File: src/rtl/fft4_stream_if.sv
// Sample/bin stream bundle between the environment and fft4_stream_ctrl.
// The master drives samples in and accepts bins out; the slave is the controller.
interface fft4_stream_if;
   logic               s_valid;
   logic               s_ready;
   logic signed [31:0] s_re;
   logic signed [31:0] s_im;
   logic               m_valid;
   logic               m_ready;
   logic signed [34:0] m_re;
   logic signed [34:0] m_im;
   logic [1:0]         m_idx;
   logic               m_last;

   modport master (
      output s_valid, s_re, s_im, m_ready,
      input  s_ready, m_valid, m_re, m_im, m_idx, m_last
   );

   modport slave (
      input  s_valid, s_re, s_im, m_ready,
      output s_ready, m_valid, m_re, m_im, m_idx, m_last
   );
endinterface

File: src/rtl/fft4_stream_ctrl.sv
// Streaming controller around the 4-point FFT core: gathers samples into
// frames, launches them, tracks the core's fixed latency with a token delay
// line, captures results into a 2-frame buffer and replays them as bins.
// At most two frames are ever in flight or buffered, so a capture always
// finds a free buffer slot.
module fft4_stream_ctrl #(
   parameter int FFT_LAT = 2
) (
   input  logic               clk,
   input  logic               rst,
   input  logic               flush,
   fft4_stream_if.slave       io,
   output logic signed [31:0] fft_in1,
   output logic signed [31:0] fft_in2,
   output logic signed [31:0] fft_in3,
   output logic signed [31:0] fft_in4,
   output logic signed [31:0] fft_in1i,
   output logic signed [31:0] fft_in2i,
   output logic signed [31:0] fft_in3i,
   output logic signed [31:0] fft_in4i,
   input  logic signed [34:0] fft_out1,
   input  logic signed [34:0] fft_out2,
   input  logic signed [34:0] fft_out3,
   input  logic signed [34:0] fft_out4,
   input  logic signed [34:0] fft_out1i,
   input  logic signed [34:0] fft_out2i,
   input  logic signed [34:0] fft_out3i,
   input  logic signed [34:0] fft_out4i,
   output logic               busy
);

   typedef enum logic [0:0] {
      ST_IDLE = 1'b0,
      ST_SEND = 1'b1
   } state_t;

   // staging area and launch registers
   logic [2:0]             fill_q, fill_d;
   logic [2:0]             fill_base;
   logic [3:0][31:0]       stg_re_q, stg_re_d, stg_im_q, stg_im_d;
   logic [3:0][31:0]       fin_re_q, fin_re_d, fin_im_q, fin_im_d;

   // latency tracking and frame accounting
   logic [FFT_LAT-1:0]     dl_q, dl_d;
   logic [1:0]             infl_q, infl_d;
   logic [1:0]             bcnt_q, bcnt_d;
   logic [1:0]             credits;
   logic                   wr_q, wr_d, rd_q, rd_d;

   // result buffer: [frame][bin]
   logic [1:0][3:0][34:0]  res_re_q, res_re_d, res_im_q, res_im_d;

   // drain FSM
   state_t                 state_q, state_d;
   logic [1:0]             idx_q, idx_d;

   logic                   launch;
   logic                   accept;
   logic                   capture;
   logic                   m_valid_int;
   logic                   drain;

   assign credits     = infl_q + bcnt_q;
   assign launch      = (fill_q == 3'd4) && (credits < 2'd2);
   assign io.s_ready  = !rst && ((fill_q < 3'd4) || launch);
   assign accept      = io.s_valid && io.s_ready;
   assign capture     = dl_q[FFT_LAT-1];
   assign m_valid_int = (state_q == ST_SEND);
   assign drain       = m_valid_int && io.m_ready && (idx_q == 2'd3);

   assign io.m_valid  = m_valid_int;
   assign io.m_re     = res_re_q[rd_q][idx_q];
   assign io.m_im     = res_im_q[rd_q][idx_q];
   assign io.m_idx    = idx_q;
   assign io.m_last   = m_valid_int && (idx_q == 2'd3);
   assign busy        = (fill_q != 3'd0) || (infl_q != 2'd0) || (bcnt_q != 2'd0);

   assign fft_in1  = fin_re_q[0];
   assign fft_in2  = fin_re_q[1];
   assign fft_in3  = fin_re_q[2];
   assign fft_in4  = fin_re_q[3];
   assign fft_in1i = fin_im_q[0];
   assign fft_in2i = fin_im_q[1];
   assign fft_in3i = fin_im_q[2];
   assign fft_in4i = fin_im_q[3];

   // Gather samples; a launch frees the stage first, flush drops everything
   // still being gathered (a coinciding launch has already taken its frame).
   always_comb begin
      stg_re_d  = stg_re_q;
      stg_im_d  = stg_im_q;
      fill_base = launch ? 3'd0 : fill_q;
      fill_d    = fill_base;
      if (flush) begin
         fill_d = 3'd0;
      end else if (accept) begin
         stg_re_d[fill_base[1:0]] = io.s_re;
         stg_im_d[fill_base[1:0]] = io.s_im;
         fill_d                   = fill_base + 3'd1;
      end else begin
         fill_d = fill_base;
      end
   end

   // Core input registers load the staged frame on launch and hold otherwise.
   always_comb begin
      fin_re_d = fin_re_q;
      fin_im_d = fin_im_q;
      if (launch) begin
         fin_re_d = stg_re_q;
         fin_im_d = stg_im_q;
      end else begin
         fin_re_d = fin_re_q;
         fin_im_d = fin_im_q;
      end
   end

   // Token delay line, frame counters, pointers and result capture.
   always_comb begin
      dl_d    = dl_q;
      dl_d[0] = launch;
      for (int i = 1; i < FFT_LAT; i++) begin
         dl_d[i] = dl_q[i-1];
      end
      infl_d   = infl_q + {1'b0, launch} - {1'b0, capture};
      bcnt_d   = bcnt_q + {1'b0, capture} - {1'b0, drain};
      wr_d     = capture ? !wr_q : wr_q;
      rd_d     = drain ? !rd_q : rd_q;
      res_re_d = res_re_q;
      res_im_d = res_im_q;
      if (capture) begin
         res_re_d[wr_q] = {fft_out4, fft_out3, fft_out2, fft_out1};
         res_im_d[wr_q] = {fft_out4i, fft_out3i, fft_out2i, fft_out1i};
      end else begin
         res_re_d = res_re_q;
         res_im_d = res_im_q;
      end
   end

   // Drain FSM: enters SEND as soon as a frame is captured so bin 0 is
   // presented the cycle after capture, and chains frames without a bubble.
   always_comb begin
      state_d = state_q;
      idx_d   = idx_q;
      case (state_q)
         ST_IDLE: begin
            if (bcnt_d != 2'd0) begin
               state_d = ST_SEND;
            end else begin
               state_d = ST_IDLE;
            end
         end
         ST_SEND: begin
            if (io.m_ready) begin
               idx_d = idx_q + 2'd1;
               if (idx_q == 2'd3) begin
                  state_d = (bcnt_d != 2'd0) ? ST_SEND : ST_IDLE;
               end else begin
                  state_d = ST_SEND;
               end
            end else begin
               state_d = ST_SEND;
            end
         end
         default: begin
            state_d = ST_IDLE;
            idx_d   = 2'd0;
         end
      endcase
   end

   // Datapath and accounting registers.
   always_ff @(posedge clk) begin
      if (rst) begin
         fill_q   <= 3'd0;
         stg_re_q <= '0;
         stg_im_q <= '0;
         fin_re_q <= '0;
         fin_im_q <= '0;
         dl_q     <= '0;
         infl_q   <= 2'd0;
         bcnt_q   <= 2'd0;
         wr_q     <= 1'b0;
         rd_q     <= 1'b0;
         res_re_q <= '0;
         res_im_q <= '0;
      end else begin
         fill_q   <= fill_d;
         stg_re_q <= stg_re_d;
         stg_im_q <= stg_im_d;
         fin_re_q <= fin_re_d;
         fin_im_q <= fin_im_d;
         dl_q     <= dl_d;
         infl_q   <= infl_d;
         bcnt_q   <= bcnt_d;
         wr_q     <= wr_d;
         rd_q     <= rd_d;
         res_re_q <= res_re_d;
         res_im_q <= res_im_d;
      end
   end

   // Drain FSM state and bin index registers.
   always_ff @(posedge clk) begin
      if (rst) begin
         state_q <= ST_IDLE;
         idx_q   <= 2'd0;
      end else begin
         state_q <= state_d;
         idx_q   <= idx_d;
      end
   end

endmodule

File: src/flat_wrapper.sv
// flat-port wrapper written by rule: the top's interface ports become plain ports
module fft4_stream_ctrl_flat 
#(
   parameter int FFT_LAT = 2
)
  (clk, rst, flush, fft_in1, fft_in2, fft_in3, fft_in4, fft_in1i, fft_in2i, fft_in3i, fft_in4i, fft_out1, fft_out2, fft_out3, fft_out4, fft_out1i, fft_out2i, fft_out3i, fft_out4i, busy, io_s_valid, io_s_re, io_s_im, io_m_ready, io_s_ready, io_m_valid, io_m_re, io_m_im, io_m_idx, io_m_last);
  fft4_stream_if io_i ();
  input  logic clk;
  input  logic rst;
  input  logic flush;
  output logic signed [31:0] fft_in1;
  output logic signed [31:0] fft_in2;
  output logic signed [31:0] fft_in3;
  output logic signed [31:0] fft_in4;
  output logic signed [31:0] fft_in1i;
  output logic signed [31:0] fft_in2i;
  output logic signed [31:0] fft_in3i;
  output logic signed [31:0] fft_in4i;
  input  logic signed [34:0] fft_out1;
  input  logic signed [34:0] fft_out2;
  input  logic signed [34:0] fft_out3;
  input  logic signed [34:0] fft_out4;
  input  logic signed [34:0] fft_out1i;
  input  logic signed [34:0] fft_out2i;
  input  logic signed [34:0] fft_out3i;
  input  logic signed [34:0] fft_out4i;
  output logic busy;
  input wire logic [$bits(io_i.s_valid)-1:0] io_s_valid;
  input wire logic [$bits(io_i.s_re)-1:0] io_s_re;
  input wire logic [$bits(io_i.s_im)-1:0] io_s_im;
  input wire logic [$bits(io_i.m_ready)-1:0] io_m_ready;
  output wire logic [$bits(io_i.s_ready)-1:0] io_s_ready;
  output wire logic [$bits(io_i.m_valid)-1:0] io_m_valid;
  output wire logic [$bits(io_i.m_re)-1:0] io_m_re;
  output wire logic [$bits(io_i.m_im)-1:0] io_m_im;
  output wire logic [$bits(io_i.m_idx)-1:0] io_m_idx;
  output wire logic [$bits(io_i.m_last)-1:0] io_m_last;
  assign io_i.s_valid = io_s_valid;
  assign io_i.s_re = io_s_re;
  assign io_i.s_im = io_s_im;
  assign io_i.m_ready = io_m_ready;
  assign io_s_ready = io_i.s_ready;
  assign io_m_valid = io_i.m_valid;
  assign io_m_re = io_i.m_re;
  assign io_m_im = io_i.m_im;
  assign io_m_idx = io_i.m_idx;
  assign io_m_last = io_i.m_last;
  fft4_stream_ctrl #(.FFT_LAT(FFT_LAT)) u_core (.clk(clk), .rst(rst), .flush(flush), .io(io_i), .fft_in1(fft_in1), .fft_in2(fft_in2), .fft_in3(fft_in3), .fft_in4(fft_in4), .fft_in1i(fft_in1i), .fft_in2i(fft_in2i), .fft_in3i(fft_in3i), .fft_in4i(fft_in4i), .fft_out1(fft_out1), .fft_out2(fft_out2), .fft_out3(fft_out3), .fft_out4(fft_out4), .fft_out1i(fft_out1i), .fft_out2i(fft_out2i), .fft_out3i(fft_out3i), .fft_out4i(fft_out4i), .busy(busy));
endmodule
File: config.mk
export PLATFORM = ihp-sg13g2
export DESIGN_NAME = fft4_stream_ctrl_flat
export DESIGN_NICKNAME = d
export VERILOG_FILES = /design/src/rtl/fft4_stream_if.sv /design/src/rtl/fft4_stream_ctrl.sv /design/src/flat_wrapper.sv
export SDC_FILE = /design/constraint.sdc
export NUM_CORES = 2
export LEC_CHECK = 0
export ABC_AREA = 1
export BUFFER_PORTS_ARGS = -buffer_cell sg13g2_buf_1
export CAP_MARGIN = 5
export CORE_ASPECT_RATIO = 1.75
export CORE_MARGIN = 18
export CORE_UTILIZATION = 47
export CTS_CLUSTER_SIZE = 7
export DETAILED_ROUTE_END_ITERATION = 10
export GPL_ROUTABILITY_DRIVEN = 0
export PLACE_DENSITY_LB_ADDON = 0.08
export SYNTH_ARGS = -nofsm -noshare
export SYNTH_HDL_FRONTEND = slang
export SYNTH_SLANG_ARGS = --single-unit
File: constraint.sdc
create_clock -name clk -period 1.75 [get_ports clk]
set_clock_uncertainty 0.2 [all_clocks]
set_input_delay 0.175 -clock clk [delete_from_list [all_inputs] [get_ports clk]]
set_output_delay 0.175 -clock clk [all_outputs]
set_load 0.03 [all_outputs]
==> results_dict.tcl <==
set metrics [dict create \
    outcome "complete, but fails checks" \
    tapCellCount 0 \
    insertedDiodeCount 0 \
    ys_warn_count 1 \
    static_leakage_nw 5233 \
    drt-total-wl_um 238200 \
    ant_nets 0 \
    ys_seq_area_frac 0.5651 \
    clockRootBuffer "sg13g2_buf_16" \
    detailedPlacementHpwl_um 183200 \
    critPathSlowestCell "sg13g2_dfrbpq_2" \
    setup_repair_after_global_routing_missed_its_margin "true" \
    clk-insertion-delay-late_ns 0.42 \
    slew_headroom 0.8794 \
    min-delay-start "u_core.dl_q[0]" \
    drv_fanout 1 \
    clock_tree_from_tritoncts "built" \
    syn-cell-area_sq_um 94150 \
    holdWs_ns 0.06445 \
    worstHoldEndpoint "u_core.dl_q[1]" \
    final.setup.worst_slack_ns -0.2415 \
    crit_path_max_incr_delay_ns 0.20 \
    coreArea_sq_um 199300 \
    pre_cts_slack_ns -0.1007 \
    violations_in_the_final_reports "max-fanout violations, negative setup slack" \
    synthesized_flop_and_latch_total 1086 \
    path_class "reg2out" \
    overflow 0 \
    hold_path_depth 1 \
    detailedRoute.firstIterationViolations 2484 \
    cts_made_buffers 205 \
    path_cells "inv_4 > buf_16 > nand2_2 > buf_8 > buf_16 > buf_16 > buf_4 > buf_16 > a21oi_2 > o21ai_1 > nand3b_1 > buf_4" \
    synth_top_flop_cell "sg13g2_dfrbpq_1" \
    drt_pre_antenna_iters 5 \
    number_of_drc_violations_after_detailed_routing 0 \
    max_freq_mhz 502.1 \
    via_per_inst 5.439 \
    worst-slew-pin-transition_ns 0.3023 \
    post-route-cell-area_sq_um 131300 \
    grt_start_max_net_pins 17 \
    post_drt_wl_per_cell_um 27.21 \
    design.die.area_sq_um 235100 \
    timing.reg2reg.worst_path_depth 15 \
    critPathRequiredTime_ns 1.37 \
    finalCritPeriodShare 1.138 \
    reg2reg_setup_slack_ns 0.05 \
    period_needed_ns 1.992 \
    worst-endpoint-arrival_ns 1.62 \
    fin_util 0.6589 \
    cts_sinks 1086 \
    critical_path.endpoint_type "output pin" \
    critical_path_s_most_frequent_cell "sg13g2_buf_16" \
    number_of_top_level_pins 681 \
    grt.total_usage 0.1272 \
    worstHoldPathType "reg2reg" \
    synth_cell_types 24 \
    cts.reportedPaths.clkPinSlew_ns 0.02 \
    finalPower_mw 61.71 \
    floorplan.rows 156 \
    synth_cells 5921 \
    regToRegEndpoint "u_core.stg_re_q[78]" \
    cts_max_path_buffers 4 \
    via_count_of_the_first_global_routing_pass 48102 \
    vdd_ir_drop_max_v 0.01280 \
    die_y_um 628.1 \
    timing.critical_path.from_type "flip-flop" \
    drive_above_1_share 0.09837 \
    initial_core_util 0.4725 \
    average_instance_area_after_synthesis_sq_um 15.90 \
    io_buffers 680 \
    critical_path.max_fanout 7 \
    via_count 47608 \
    htreeDepth 5 \
    worstReg2RegStart "u_core.infl_q[1]" \
    x_dimension_of_the_die_um 374.3 \
    slew_violations 0 \
    maxCapViolCount 0 \
    hold_viol 0 \
    dpl_cell_area_sq_um 111100 \
    setup_viol 70 \
    antenna_found_initial 2 \
    number_of_nets_in_the_layout 9098 \
    power-per-cell-area_nw_per_um2 470.0 \
    flow.area_growth_from_synthesis_pct 39.44 \
    grt_pass1_wl_um 351700 \
]
-- synth_stat cells (3+ instances only) --
cell type	count	area (sq um)
sg13g2_nor2b_1	347	3148
sg13g2_nor2b_2	3	38.10
sg13g2_nand2b_1	455	4128
sg13g2_a21oi_1	1075	9752
sg13g2_nor2_1	15	108.9
sg13g2_xnor2_1	4	58.06
sg13g2_nor3_1	5	45.36
sg13g2_nand2_2	7	76.20
sg13g2_nand3_1	359	3257
sg13g2_buf_16	3	136.1
sg13g2_inv_1	752	4093
sg13g2_nand2_1	268	1945
sg13g2_dfrbpq_1	1086	53200
sg13g2_buf_2	84	762.0
sg13g2_nand3b_1	26	330.2
sg13g2_buf_4	7	101.6
sg13g2_buf_1	370	2685
sg13g2_buf_8	49	1156
sg13g2_o21ai_1	1001	9081
-- flip-flops by register name, summed over array words and instances (netlist names), 2 cells and up --
signal,count
u_core.infl_q,2
u_core.dl_q,2
u_core.stg_re_q,128
u_core.fft_in2,32
u_core.bcnt_q,2
u_core.fft_in1i,32
u_core.fft_in3i,32
u_core.fft_in4i,32
u_core.fft_in3,32
u_core.io.m_idx,2
u_core.res_re_q,280
u_core.res_im_q,280
u_core.fft_in4,32
u_core.stg_im_q,128
u_core.fft_in1,32
u_core.fill_q,3
u_core.fft_in2i,32
-- through the flow --
stage / instances / TNS, ns
final: 8753 / -12.25
after floorplan: 7006 / 0
after detailed placement: 8089 / -1.815
after global placement: 8085 / -1.583
after global routing: 8753 / -27.73
after CTS: 8731 / -20.96
-- critical path, delay by kind of cell (launching register included) --
family                 cells  cell delay (ns)
and+or+nand+nor            2             0.23
buffers and inverters      8             0.66
AOI/OAI and AO/OA          2             0.09
DFF                        1             0.20
-- layout by cell type, fill, tap and decap left out --
cell type	instances
sg13g2_a21oi_1	984
sg13g2_inv_4	4
sg13g2_nor3_1	5
sg13g2_buf_4	71
sg13g2_nand3_1	359
sg13g2_nand4_1	1
sg13g2_nor2b_2	40
sg13g2_nand2_1	261
sg13g2_o21ai_1	1001
sg13g2_and2_1	1
sg13g2_inv_2	3
sg13g2_inv_1	747
sg13g2_nand3b_1	26
sg13g2_buf_16	263
sg13g2_dfrbpq_1	1079
sg13g2_nor2b_1	310
sg13g2_tiehi	1086
sg13g2_xnor2_1	4
sg13g2_nand2b_1	455
sg13g2_nand2_2	14
sg13g2_inv_8	1
sg13g2_a21oi_2	91
sg13g2_buf_1	1149
sg13g2_buf_2	223
sg13g2_buf_8	144
sg13g2_nor2_1	15
sg13g2_dfrbpq_2	7
sg13g2_dlygate4sd3_1	409
-- power breakdown --
group	internal, mW	total (mW)	switching (mW)
combinational	0.977	2.25	1.28
clock	17.4	25.7	8.21
sequential	33.8	33.8	0.0436
-- cell type report --
cell class	count	area [sq um]
tie	1086	7882
clock inverter	1	5.443
clock buffer	210	9526
sequential	1086	53210
fill	9706	67980
inverter	754	4144
timing repair buffer	2049	23870
multi-input combinational	3567	32640
-- kinds of logic (layout without fill, tap and decap cells) --
logic type | Yosys count | count (layout) | synth area share
XOR/XNOR | 4 | 4 | 0.0006167
other | 1 | 1086 | 0.00007709
AND/OR/NAND/NOR | 1487 | 1487 | 0.1391
buffers and inverters | 1267 | 3014 | 0.09509
AO/OA/AOI/OAI | 2076 | 2076 | 0.2000
flip-flops | 1086 | 1086 | 0.5651
-- layer usage --
| layer | wire length, um | share of wire | vias up | GRT usage |
|---|---|---|---|---|
| Metal1 | - | - | 24881 | - |
| Metal2 | 128100 | 0.54 | 21611 | 0.3191 |
| Metal3 | 101300 | 0.43 | 1097 | 0.1966 |
| Metal4 | 8623 | 0.036 | 19 | 0.003720 |
| Metal5 | 165 | 0.00069 | - | 0 |
-- how the worst max path moves through the flow --
stage	start	end	slack, ns	cells after the start
after floorplan	u_core.io.m_idx[1]	io_m_im[0]	0.19	7
after global placement	u_core.infl_q[1]	u_core.fft_in4i[21]	-0.06	12
after detailed placement	u_core.infl_q[1]	u_core.stg_im_q[90]	-0.10	15
after CTS	u_core.io.m_idx[0]	io_m_im[26]	-0.37	10
after global routing	u_core.io.m_idx[0]	io_m_re[11]	-0.44	12
final	u_core.io.m_idx[0]	io_m_re[11]	-0.24	12
-- repair_timing --
| action | 4_1_cts | 5_1_grt |
|---|---|---|
| endpoints found under the setup margin | 98 | 394 |
| endpoints found under the hold margin | 826 | 2 |
| hold buffers | 407 | 2 |
| pin swaps | 60 | 71 |
| setup buffers | 27 | 26 |
| resized for setup | 385 | 192 |
Power figures use the tool's default switching activity.
